**config.mk**
```make
export PLATFORM = asap7
export DESIGN_NAME = display_scroll_ctrl
export DESIGN_NICKNAME = d
export VERILOG_FILES = /design/src/rtl/disp_pkg.sv /design/src/rtl/tick_divider.sv /design/src/rtl/display_scroll_ctrl.sv
export SDC_FILE = /design/constraint.sdc
export NUM_CORES = 1
export LEC_CHECK = 0
export ABC_CLOCK_PERIOD_IN_PS = 420
export BUFFER_PORTS_ARGS = -buffer_cell BUFx3_ASAP7_75t_R
export CORE_MARGIN = 1
export CORE_UTILIZATION = 45
export CORNER = BC
export DETAILED_ROUTE_END_ITERATION = 16
export PLACE_DENSITY_LB_ADDON = 0.08
export SLEW_MARGIN = 20
export SYNTH_ARGS = -nofsm -noshare
export SYNTH_HDL_FRONTEND = slang
export SYNTH_SLANG_ARGS = --single-unit
export TNS_END_PERCENT = 30
```
**constraint.sdc**
```tcl
# times in ps, capacitances in fF
create_clock -name i_clk -period 420 [get_ports i_clk]
set_input_delay 84 -clock i_clk [delete_from_list [all_inputs] [get_ports i_clk]]
set_output_delay 84 -clock i_clk [all_outputs]
set_load 5 [all_outputs]
```
**src/rtl/disp_pkg.sv**
```systemverilog
// Shared types and constants for the scrolling seven-segment message sequencer.
package disp_pkg;

  typedef enum logic [1:0] {
    ST_IDLE = 2'd0,
    ST_RUN  = 2'd1,
    ST_HOLD = 2'd2
  } state_t;

  localparam int         CHAR_W    = 4;
  localparam logic [3:0] BLANK_ALL = 4'b1111;

  // Address width for a message buffer of msg_len entries.
  function automatic int idx_w(input int msg_len);
    return (msg_len > 1) ? $clog2(msg_len) : 1;
  endfunction

endpackage

```
**src/rtl/tick_divider.sv**
```systemverilog
// Scroll-step divider: counts enabled cycles and wraps at TICK_DIV-1.
// o_tick flags the terminal count; the wrap happens on the next enabled edge.
module tick_divider #(
  parameter int TICK_DIV = 12_500_000
) (
  input  logic i_clk,
  input  logic i_rst,
  input  logic i_en,
  input  logic i_clr,
  output logic o_tick
);

  localparam int            CW      = $clog2(TICK_DIV);
  localparam logic [CW-1:0] CNT_MAX = CW'(TICK_DIV - 1);

  logic [CW-1:0] r_cnt;

  // Divider counter; clear takes priority over enable.
  always_ff @(posedge i_clk) begin
    if (i_rst || i_clr) begin
      r_cnt <= {CW{1'b0}};
    end else if (i_en) begin
      if (r_cnt == CNT_MAX) begin
        r_cnt <= {CW{1'b0}};
      end else begin
        r_cnt <= r_cnt + CW'(1);
      end
    end else begin
      r_cnt <= r_cnt;
    end
  end

  assign o_tick = (r_cnt == CNT_MAX);

endmodule

```
**src/rtl/display_scroll_ctrl.sv**
```systemverilog
// Feeds a four-digit seven-segment driver with a four-character window that
// scrolls through a small character buffer, one position per divided tick.
module display_scroll_ctrl
  import disp_pkg::*;
#(
  parameter int MSG_LEN  = 16,
  parameter int TICK_DIV = 12_500_000,
  parameter int CHAR_W   = disp_pkg::CHAR_W
) (
  input  logic                        i_clk,
  input  logic                        i_rst,
  input  logic                        i_wr_en,
  input  logic [idx_w(MSG_LEN)-1:0]   i_wr_addr,
  input  logic [CHAR_W-1:0]           i_wr_data,
  input  logic                        i_start,
  input  logic                        i_loop,
  input  logic                        i_pause,
  input  logic                        i_stop,
  output logic [4*CHAR_W-1:0]         o_digits,
  output logic [3:0]                  o_blank,
  output logic                        o_busy,
  output logic                        o_step,
  output logic                        o_done,
  output logic                        o_wr_err
);

  localparam int            AW      = idx_w(MSG_LEN);
  localparam logic [AW-1:0] POS_MAX = AW'(MSG_LEN - 1);
  localparam int            DW      = 4 * CHAR_W;

  state_t            r_state;
  state_t            w_state_nxt;
  logic [AW-1:0]     r_pos;
  logic [AW-1:0]     w_pos_nxt;
  logic              r_loop;
  logic              w_loop_nxt;
  logic              w_step_nxt;
  logic              w_done_nxt;
  logic              w_busy_nxt;
  logic              w_cnt_en;
  logic              w_cnt_clr;
  logic              w_tick;
  logic [CHAR_W-1:0] r_buf [MSG_LEN];
  logic [DW-1:0]     w_window;
  logic [DW-1:0]     r_digits;
  logic [3:0]        r_blank;
  logic              r_busy;
  logic              r_step;
  logic              r_done;
  logic              r_wr_err;

  tick_divider #(
    .TICK_DIV (TICK_DIV)
  ) u_tick_divider (
    .i_clk  (i_clk),
    .i_rst  (i_rst),
    .i_en   (w_cnt_en),
    .i_clr  (w_cnt_clr),
    .o_tick (w_tick)
  );

  // Counter control: a pending advance beats pause, so HOLD never sits on the terminal count.
  always_comb begin
    w_cnt_clr = (r_state == ST_IDLE) || i_stop;
    w_cnt_en  = 1'b0;
    case (r_state)
      ST_RUN:  w_cnt_en = !i_pause || w_tick;
      ST_HOLD: w_cnt_en = !i_pause;
      default: w_cnt_en = 1'b0;
    endcase
  end

  // Next-state logic: stop > tick advance > pause > start.
  always_comb begin
    w_state_nxt = r_state;
    w_pos_nxt   = r_pos;
    w_loop_nxt  = r_loop;
    w_step_nxt  = 1'b0;
    w_done_nxt  = 1'b0;
    case (r_state)
      ST_IDLE: begin
        if (i_stop) begin
          w_state_nxt = ST_IDLE;
        end else if (i_start) begin
          w_state_nxt = ST_RUN;
          w_pos_nxt   = {AW{1'b0}};
          w_loop_nxt  = i_loop;
        end else begin
          w_state_nxt = ST_IDLE;
        end
      end
      ST_RUN: begin
        if (i_stop) begin
          w_state_nxt = ST_IDLE;
          w_pos_nxt   = {AW{1'b0}};
        end else if (w_tick) begin
          w_step_nxt = 1'b1;
          if (r_pos == POS_MAX) begin
            w_pos_nxt = {AW{1'b0}};
            if (r_loop) begin
              w_state_nxt = ST_RUN;
            end else begin
              w_state_nxt = ST_IDLE;
              w_done_nxt  = 1'b1;
            end
          end else begin
            w_pos_nxt = r_pos + AW'(1);
          end
        end else if (i_pause) begin
          w_state_nxt = ST_HOLD;
        end else begin
          w_state_nxt = ST_RUN;
        end
      end
      ST_HOLD: begin
        if (i_stop) begin
          w_state_nxt = ST_IDLE;
          w_pos_nxt   = {AW{1'b0}};
        end else if (!i_pause) begin
          w_state_nxt = ST_RUN;
        end else begin
          w_state_nxt = ST_HOLD;
        end
      end
      default: begin
        w_state_nxt = ST_IDLE;
        w_pos_nxt   = {AW{1'b0}};
      end
    endcase
  end

  assign w_busy_nxt = (w_state_nxt != ST_IDLE);

  // Window mux for the upcoming position; digit3 (top slice) shows buf[pos].
  always_comb begin
    w_window = {DW{1'b0}};
    for (int k = 0; k < 4; k++) begin
      w_window[k*CHAR_W +: CHAR_W] = r_buf[w_pos_nxt + AW'(3 - k)];
    end
  end

  // Message buffer; writes land only while idle.
  always_ff @(posedge i_clk) begin
    if (i_rst) begin
      for (int i = 0; i < MSG_LEN; i++) begin
        r_buf[i] <= {CHAR_W{1'b0}};
      end
    end else if (i_wr_en && (r_state == ST_IDLE)) begin
      r_buf[i_wr_addr] <= i_wr_data;
    end
  end

  // State and registered outputs.
  always_ff @(posedge i_clk) begin
    if (i_rst) begin
      r_state  <= ST_IDLE;
      r_pos    <= {AW{1'b0}};
      r_loop   <= 1'b0;
      r_digits <= {DW{1'b0}};
      r_blank  <= BLANK_ALL;
      r_busy   <= 1'b0;
      r_step   <= 1'b0;
      r_done   <= 1'b0;
      r_wr_err <= 1'b0;
    end else begin
      r_state  <= w_state_nxt;
      r_pos    <= w_pos_nxt;
      r_loop   <= w_loop_nxt;
      r_digits <= w_busy_nxt ? w_window : {DW{1'b0}};
      r_blank  <= w_busy_nxt ? 4'b0000 : BLANK_ALL;
      r_busy   <= w_busy_nxt;
      r_step   <= w_step_nxt;
      r_done   <= w_done_nxt;
      r_wr_err <= i_wr_en && (r_state != ST_IDLE);
    end
  end

  assign o_digits = r_digits;
  assign o_blank  = r_blank;
  assign o_busy   = r_busy;
  assign o_step   = r_step;
  assign o_done   = r_done;
  assign o_wr_err = r_wr_err;

endmodule

```
==> results of run 1 <==
[per-stage QoR]
step | area, µm² | instances
final | 116.1 | 981
after global routing | 116.1 | 981
after CTS | 116.1 | 981
after detailed placement | 109.3 | 949
after global placement | 109.3 | 949
after floorplan | 106.8 | 855
[synthesized netlist by cell type, drive strengths merged (13+ instances only)]
| master | count |
|---|---|
| AND2 | 30 |
| AND3 | 82 |
| AO21 | 60 |
| AO221 | 13 |
| AOI21 | 34 |
| AOI211 | 20 |
| BUF | 70 |
| DFFHQN | 116 |
| INV | 60 |
| NAND2 | 39 |
| OA21 | 96 |
| OA211 | 15 |
| OAI21 | 62 |
| OR3 | 53 |
| OR4 | 20 |
[logic make-up (layout without fill, tap and decap cells)]
family	count (synthesis)	after routing
DFF	116	116
AOI/OAI and AO/OA	327	327
and+or+nand+nor	269	269
buffers and inverters	130	144
xor gates and xnor gates	13	13
[final timing paths]
| kind | from | to | slack (ps) |
|---|---|---|---|
| worst min register to register | u_tick_divider.r_cnt[13]$_SDFFE_PP0P_ | u_tick_divider.r_cnt[14]$_SDFFE_PP0P_ | 48 |
| worst max register to register | u_tick_divider.r_cnt[8]$_SDFFE_PP0P_ | o_digits[9]$_SDFF_PP0_ | 49 |
| worst min-delay path | i_wr_en | o_wr_err$_SDFF_PP0_ | 31 |
| worst max-delay path | u_tick_divider.r_cnt[8]$_SDFFE_PP0P_ | o_digits[9]$_SDFF_PP0_ | 49 |
[placed cells by master, fill, tap and decap left out, types with 2 or more instances in the layout]
| cell type | count |
|---|---|
| DFFHQNx1 | 116 |
| OA21x2 | 96 |
| AND3x1 | 82 |
| OAI21x1 | 62 |
| AO21x1 | 60 |
| INVx1 | 59 |
| OR3x1 | 52 |
| BUFx3 | 49 |
| NAND2x1 | 38 |
| AOI21x1 | 34 |
| AND2x2 | 29 |
| OR4x1 | 20 |
| AOI211x1 | 20 |
| BUFx10 | 16 |
| OA211x2 | 15 |
| AO221x1 | 13 |
| AND4x1 | 12 |
| NOR2x1 | 12 |
| XNOR2x2 | 8 |
| OR5x1 | 7 |
| AO32x1 | 7 |
| OA22x2 | 5 |
| BUFx12 | 5 |
| OR2x2 | 4 |
| XOR2x2 | 4 |
| AO22x1 | 4 |
| BUFx24 | 4 |
| AND5x1 | 3 |
| NOR3x1 | 3 |
| AOI221x1 | 3 |
| BUFx6f | 3 |
| NAND3x1 | 2 |
| AOI22x1 | 2 |
| OA31x2 | 2 |
| OA222x2 | 2 |
| BUFx2 | 2 |
| INVx5 | 2 |
[routing by layer]
metal  wire length, µm  GRT usage, %  part of all wire [%]
M2                1147         26.88                    44
M3                1151         18.22                    44
M4                 245         3.192                   9.5
M5                  37         1.939                   1.4
M6                   0             0                     0
M7                   5             0                  0.19
[state kept, by name (all words and copies together) (netlist names)]
name,flops
o_blank,1
o_busy,1
o_digits,16
o_done,1
o_step,1
o_wr_err,1
r_buf,64
r_loop,1
r_pos,4
r_state,2
u_tick_divider.r_cnt,24
[layout make-up]
class                      instances  area [µm²]
fill                            1174       115.8
multi-input combinational        609       64.82
sequential                       116       33.83
clock buffer                      28       6.430
timing repair buffer              52       4.724
tap                              112       3.266
inverter                          60       2.639
clock inverter                     4      0.3937
[where the power goes]
| part | internal [µW] | switching [µW] | leakage, µW | total (µW) |
|---|---|---|---|---|
| clock network | 443 | 198 | 0.00657 | 641 |
| logic | 24.9 | 35.6 | 0.0552 | 60.6 |
| registers | 426 | 7.64 | 0.0191 | 434 |
| total | 895 | 241 | 0.0808 | 1140 |
[worst register-to-register path, delay by kind of cell (launching register included)]
| kind | cells | stage delay, ps |
|---|---|---|
| AO/OA/AOI/OAI | 3 | 81 |
| flip-flops | 1 | 59 |
| buffers and inverters | 1 | 34 |
| AND/OR/NAND/NOR | 6 | 185 |
==> reports/qor.yml, run 1 <==
status: "finished clean"
drc: 0
vias_per_cell: 8.419
async_flop_share_pct: 0
path_depth: 10
io_pins: 39
yosys.area_share.simple_pct: 23.60
critPathKind: "flop to flop"
relSlewSlack_pct: 55.04
hold_depth: 2
wl_mm: 2.587
ys_ff_latch: 116
fp-row-count: 56
p_per_area_nw_per_um2: 9779
dr.pass1.iters: 4
rsz0062_at_grt: "no"
synth_xor_area_share_pct: 1.966
synth_top_area_share_pct: 31.68
slowest_delay_ps: 59
yosys_most_used_dff: "DFFHQNx1"
port_buffers: 38
drive_above_1_share_pct: 29.46
grt_pass1_wl_mm: 3.927
pre_cts_ws_ps: 65.78
setup_viol: 0
layout_setup_ws_ps: 48.69
hold_violations: 0
ctsHtreeMaxLevel: 4
hold_class: "primary input to flop"
gp_congestion: 0.6266
required_ps: 468
clk_latency_ps: 62
hold_ws_ps: 30.83
period_needed_ps: 371.3
cts.sinks: 116
num_vias: 8259
cp.buffers_inverters: 1
ys_top_cells_by_area: "DFFHQNx1 32%, OA21x2 9.2%, OAI21x1 6.8%"
synthAdderAreaFrac_pct: 0
ant_nets: 0
cts_hold_buf: 0
worstPathCellList: "AND2x2 > AND5x1 > AND5x2 > AOI21x1 > BUFx6f > AND3x1 > OR3x1 > OA211x2 > OR4x1 > AOI21x1"
drt_iter0_markers: 204
cts_setup_buffers: 0
grt_overflow: 0
critical-path-top-delay-family: "simple AND/OR/NAND/NOR gates"
worstMarginPinSlew_ps: 143.9
die_h_um: 17.40
syn2layout_area_growth_pct: 8.740
synthesis.area_um2: 106.8
grt_pass1_vias: 7130
drv_slew: 0
irDropWorstVdd_mv: 3.610
wl_per_cell_um: 2.637
root_buffer: "BUFx4"
power_uw: 1135
cts_buffers: 17
p_leak_uw: 0.08082
grt_max_degree: 50
crit_top_cell: "AOI21x1"
crit_path_start_kind: "flop"
cp_max_fo: 38
utilization_pct: 50.07
clk_pin_slew_ps: 13
max_freq_ghz: 2.693
rr_worst_depth: 10
synth_nets: 870
cp_data_arrival_time_ps: 419
yosys_warnings: 1
cp_slowest_cell: "DFFHQNx1"
final.setup_skew_ps: 4.450
synth_cell_types: 43
crit_path_end_kind: "flop"
core_area_um2: 231.9
synth_comb_area_leader: "compound AO/OA/AOI/OAI gates"
ys_seq_area_share_pct: 31.68
clock_tree.buffer_depth: 2
tns_ps: 0
start_util_pct: 46.04
synthCells: 855
synth_compound_area_share_pct: 35.15
dp_hpwl_mm: 1.949
antennaDiodeCount: 0
avgSynthCellArea_um2: 0.1249
die_x_um: 17.40
maxCapViolCount: 0
cts_tree: "built"
finalCritPeriodShare_pct: 88.41
die_area_um2: 302.9
nets: 871
track_usage_pct: 10.24
cts-resized-gates: 0
yosysTopAreaCell: "DFFHQNx1"
(Power assumes the default switching activity.)
==> run 2: changes to the inputs <==
CORE_UTILIZATION = 40   (was 45)
==> reports/qor.yml, run 2 (same netlist as run 1, synthesis figures left out) <==
dr.pass1.iters: 4
cp_slowest_cell: "DFFHQNx1"
dp.cells: 955
stdcell_area_um2: 115.6
grt_util_m2_pct: 25.79
critPathKind: "flop to flop"
grt_max_degree: 51
grt_overflow: 0
fp-row-count: 60
dpl_cell_area_um2: 109.3
die_h_um: 18.34
die_area_um2: 336.2
rr_startpoint: "u_tick_divider.r_cnt[8]$_SDFFE_PP0P_"
cp-startpoint: "u_tick_divider.r_cnt[8]$_SDFFE_PP0P_"
port_buffers: 38
cp_max_fo: 50
required_ps: 470
p_per_area_nw_per_um2: 9035
nets: 869
rsz0062_at_grt: "no"
reg2reg_setup_slack_ps: 51
m4_usage_pct: 2.665
slowest_delay_ps: 60
crit_path_start_kind: "flop"
layout_commonest_cell: "DFFHQNx1"
cp-endpoint: "o_digits[9]$_SDFF_PP0_"
final.setup_skew_ps: 6.368
clk_latency_ps: 64
vias_per_cell: 8.361
num_vias: 8252
antennaDiodeCount: 0
grt_pass1_wl_mm: 4.073
relSlewSlack_pct: 57.80
power_uw: 1045
worstPathCellList: "AND2x2 > AND5x1 > AND5x2 > AOI21x1 > BUFx3 > AND3x1 > OR3x1 > OA211x2 > OR4x1 > AOI21x1"
regMostFlops: "r_buf"
crit_top_cell: "AOI21x1"
p_leak_uw: 0.07921
drive_above_1_share_pct: 29.30
cp_data_arrival_time_ps: 419
io_pins: 39
cts_hold_buf: 0
grt-busiest-layer: "M2"
rr_worst_depth: 10
utilization_pct: 43.77
worstMarginPinSlew_ps: 135.0
setup_viol: 0
reg2reg_to: "o_digits[9]$_SDFF_PP0_"
largest_register_ffs: 64
cts_setup_buffers: 0
period_needed_ps: 369.4
finalNonFillerCells: 987
start_util_pct: 40.41
wl_per_cell_um: 2.702
ant_nets: 0
layout_common_cells: "116 x DFFHQNx1, 96 x OA21x2, 82 x AND3x1, 62 x OAI21x1, 60 x AO21x1"
cts-resized-gates: 0
track_usage_pct: 9.469
max_freq_ghz: 2.707
drv_slew: 0
status: "finished clean"
cts_buffers: 17
grt_pass1_vias: 7169
clk_pin_slew_ps: 13
drc: 0
crit_path_end_kind: "flop"
root_buffer: "BUFx4"
clock_tree.buffer_depth: 2
ctsHtreeMaxLevel: 4
maxCapViolCount: 0
die_x_um: 18.34
syn2layout_area_growth_pct: 8.317
tns_ps: 0
use_m3_pct: 16.66
cts.sinks: 116
drt_iter0_markers: 300
finalCritPeriodShare_pct: 87.94
irDropWorstVdd_mv: 2.895
gp_congestion: 0.6289
dp_hpwl_mm: 1.982
cts_tree: "built"
wl_mm: 2.667
core_area_um2: 264.2
hold_class: "primary input to flop"
hold_violations: 0
-- run 2: worst min path at each step --
stage / start / to / slack (ps) / cells past startpoint
floorplan: u_tick_divider.r_cnt[21]$_SDFFE_PP0P_ / u_tick_divider.r_cnt[21]$_SDFFE_PP0P_ / 46 / 2
global placement: u_tick_divider.r_cnt[3]$_SDFFE_PP0P_ / u_tick_divider.r_cnt[3]$_SDFFE_PP0P_ / 48 / 2
detailed placement: u_tick_divider.r_cnt[3]$_SDFFE_PP0P_ / u_tick_divider.r_cnt[3]$_SDFFE_PP0P_ / 48 / 2
CTS: i_wr_en / o_wr_err$_SDFF_PP0_ / 29 / 2
global route: i_wr_en / o_wr_err$_SDFF_PP0_ / 26 / 2
finish: i_wr_en / o_wr_err$_SDFF_PP0_ / 29 / 2
-- run 2: critical path, delay by kind of cell (launching register included) --
family                 cells  cell delay [ps]
AND/OR/NAND/NOR            6              172
flip-flops                 1               60
buffers and inverters      1               36
AO/OA/AOI/OAI              3               60
-- run 2: through the flow --
step / hold WS [ps] / setup slack, ps
finish: 29.33 / 50.65
global route: 26.23 / 42.92
CTS: 29.41 / 60.43
detailed placement: 48.00 / 59.07
global placement: 47.56 / 63.21
floorplan: 46.08 / 101.6
-- run 2: report_power, final --
part	total, µW	internal [µW]	switching, µW	leakage, µW
clock network	551	328	223	0.00538
logic	60.6	24.9	35.6	0.0548
registers	434	426	7.65	0.0191
total	1040	779	266	0.0792
-- run 2: layer usage --
layer / up-vias / routed length (µm)
M1: 3109 / -
M2: 4628 / 1236
M3: 473 / 1174
M4: 40 / 224
M5: 2 / 31
M6: 0 / 0
M7: - / 0
-- run 2: cell type report --
| type | instances | area [µm²] |
|---|---|---|
| Fill cell | 1314 | 148.5 |
| Multi-Input combinational cell | 609 | 64.82 |
| Sequential cell | 116 | 33.83 |
| Timing Repair Buffer | 50 | 4.491 |
| Clock buffer | 20 | 4.476 |
| Tap cell | 120 | 3.499 |
| Inverter | 60 | 2.639 |
| Clock inverter | 12 | 1.895 |
==> run 3: changes to the inputs <==
CELL_PAD_IN_SITES_DETAIL_PLACEMENT = 1   (was unset)
CELL_PAD_IN_SITES_GLOBAL_PLACEMENT = 1   (was unset)
==> reports/qor.yml, run 3 (same netlist as run 1, synthesis figures left out) <==
cts_tree: "built"
root_buffer: "BUFx4"
wl_m3_mm: 1.243
ctsHtreeMaxLevel: 4
p_leak_uw: 0.07965
clock_tree.buffer_depth: 2
cp.buffers_inverters: 1
swShare_pct: 23.26
hold_class: "primary input to flop"
largest_register_ffs: 64
cts_hold_buf: 0
regMostFlops: "r_buf"
grt_pass1_wl_mm: 4.224
drive_above_1_share_pct: 29.05
port_buffers: 38
power_frac_seq_pct: 39.1
p_per_area_nw_per_um2: 9591
period_needed_ps: 376.8
reg2reg_to: "o_digits[3]$_SDFF_PP0_"
clk_latency_ps: 63
rr_startpoint: "r_state[0]$_SDFF_PP0_"
maxCapViolCount: 0
track_usage_pct: 9.888
fp-row-count: 60
dr.pass1.iters: 4
max_freq_ghz: 2.654
drc: 0
hold_depth: 2
pre_cts_ws_ps: 63.63
ant_nets: 0
cts_buffers: 17
worstPathCellList: "OR5x1 > OR5x1 > OR4x1 > NAND3x2 > NAND2x2 > BUFx6f > OR3x1 > AND2x2 > AO221x1 > AOI211x1"
cts.sinks: 116
crit_path_end_kind: "flop"
cp_slowest_cell: "DFFHQNx1"
rsz0062_at_grt: "no"
die_area_um2: 336.2
antennaDiodeCount: 0
hold_start: "i_wr_en"
pwr-share-comb_pct: 5.5
nets: 866
status: "finished clean"
critPathKind: "flop to flop"
crit_path_start_kind: "flop"
hold_violations: 0
layout_setup_ws_ps: 43.16
drt-m2-wl_mm: 1.321
grt_overflow: 0
layout_commonest_cell: "DFFHQNx1"
worstMarginPinSlew_ps: 138.5
gp_congestion: 0.5963
io_pins: 39
num_vias: 8213
die_x_um: 18.34
setup_viol: 0
wl_mm: 2.800
m4WireLength_um: 201
finalCritPeriodShare_pct: 89.72
dp_hpwl_mm: 2.072
relSlewSlack_pct: 56.71
required_ps: 467
p_clk_share_pct: 55.4
syn2layout_area_growth_pct: 8.357
wl_per_cell_um: 2.846
vias_per_cell: 8.347
grt_pass1_vias: 7362
start_util_pct: 40.41
reg2reg_setup_slack_ps: 43
clk_pin_slew_ps: 12
crit_top_cell: "OR5x1"
core_area_um2: 264.2
cp_data_arrival_time_ps: 424
die_h_um: 18.34
grt_max_degree: 59
slowest_delay_ps: 57
p_int_uw: 851.5
cp_max_fo: 58
cts_setup_buffers: 0
cts-resized-gates: 0
critical-path-top-delay-family: "simple AND/OR/NAND/NOR gates"
final.setup_skew_ps: 4.956
tns_ps: 0
rr_worst_depth: 10
irDropWorstVdd_mv: 4.284
p_switching_uw: 258.0
hold_end: "o_wr_err$_SDFF_PP0_"
layout_common_cells: "116 x DFFHQNx1, 96 x OA21x2, 82 x AND3x1, 62 x OAI21x1, 60 x AO21x1"
drt_iter0_markers: 220
drv_slew: 0
-- run 3: changes by cell type in the layout (fill, tap and decap cells not counted) --
cell,before,now
INVx3,1,2
BUFx12,1,2
BUFx2,0,1
BUFx3,48,45
BUFx24,2,4
CKINVDCx5p33,3,1
INVx5,5,2
-- run 3: power by group through the flow --
stage          Sequential (µW)  Clock [µW]  Combinational (µW)
4_1_cts                    434         620                61.0
3_3_place_gp               447           0                60.2
5_1_grt                    434         634                63.6
3_5_place_dp               447           0                61.0
6_report                   434         615                60.9
2_1_floorplan              445           0                50.3
-- run 3: how the worst max path moves through the flow --
stage,from,end,slack (ps),cells past startpoint
2_1_floorplan,i_stop,o_digits[2]$_SDFF_PP0_,102,12
3_3_place_gp,i_stop,o_digits[2]$_SDFF_PP0_,67,10
4_1_cts,u_tick_divider.r_cnt[8]$_SDFFE_PP0P_,o_digits[9]$_SDFF_PP0_,60,10
6_report,r_state[0]$_SDFF_PP0_,o_digits[3]$_SDFF_PP0_,43,10
5_1_grt,u_tick_divider.r_cnt[8]$_SDFFE_PP0P_,o_digits[2]$_SDFF_PP0_,40,10
3_5_place_dp,i_stop,o_digits[2]$_SDFF_PP0_,64,10
-- run 3: cell type report --
type	count	area [µm²]
clock buffer	24	5.657
clock inverter	8	1.021
fill	1611	148.5
inverter	60	2.639
multi-input combinational	609	64.82
sequential	116	33.83
tap	120	3.499
timing repair buffer	47	4.228
-- run 3: metrics by stage --
step	utilization [%]	power (µW)	cell area [µm²]	cells	hold WS, ps
after floorplan	-	494.9	106.8	855	46.08
after global placement	41.26	507.0	109.0	952	47.28
after CTS	43.79	1115	115.7	984	28.72
final	43.79	1110	115.7	984	30.67
after detailed placement	41.26	507.9	109.0	952	47.52
after global routing	43.79	1132	115.7	984	28.32
-- run 3: routing by layer --
layer  part of all wire [%]  track usage [%]  vias up
M5                      1.2            1.673        0
M2                       47            27.17     4639
M1                        -                -     3102
M7                        0                0        -
M4                      7.2            2.102       27
M6                        0                0        0
M3                       44            17.57      445
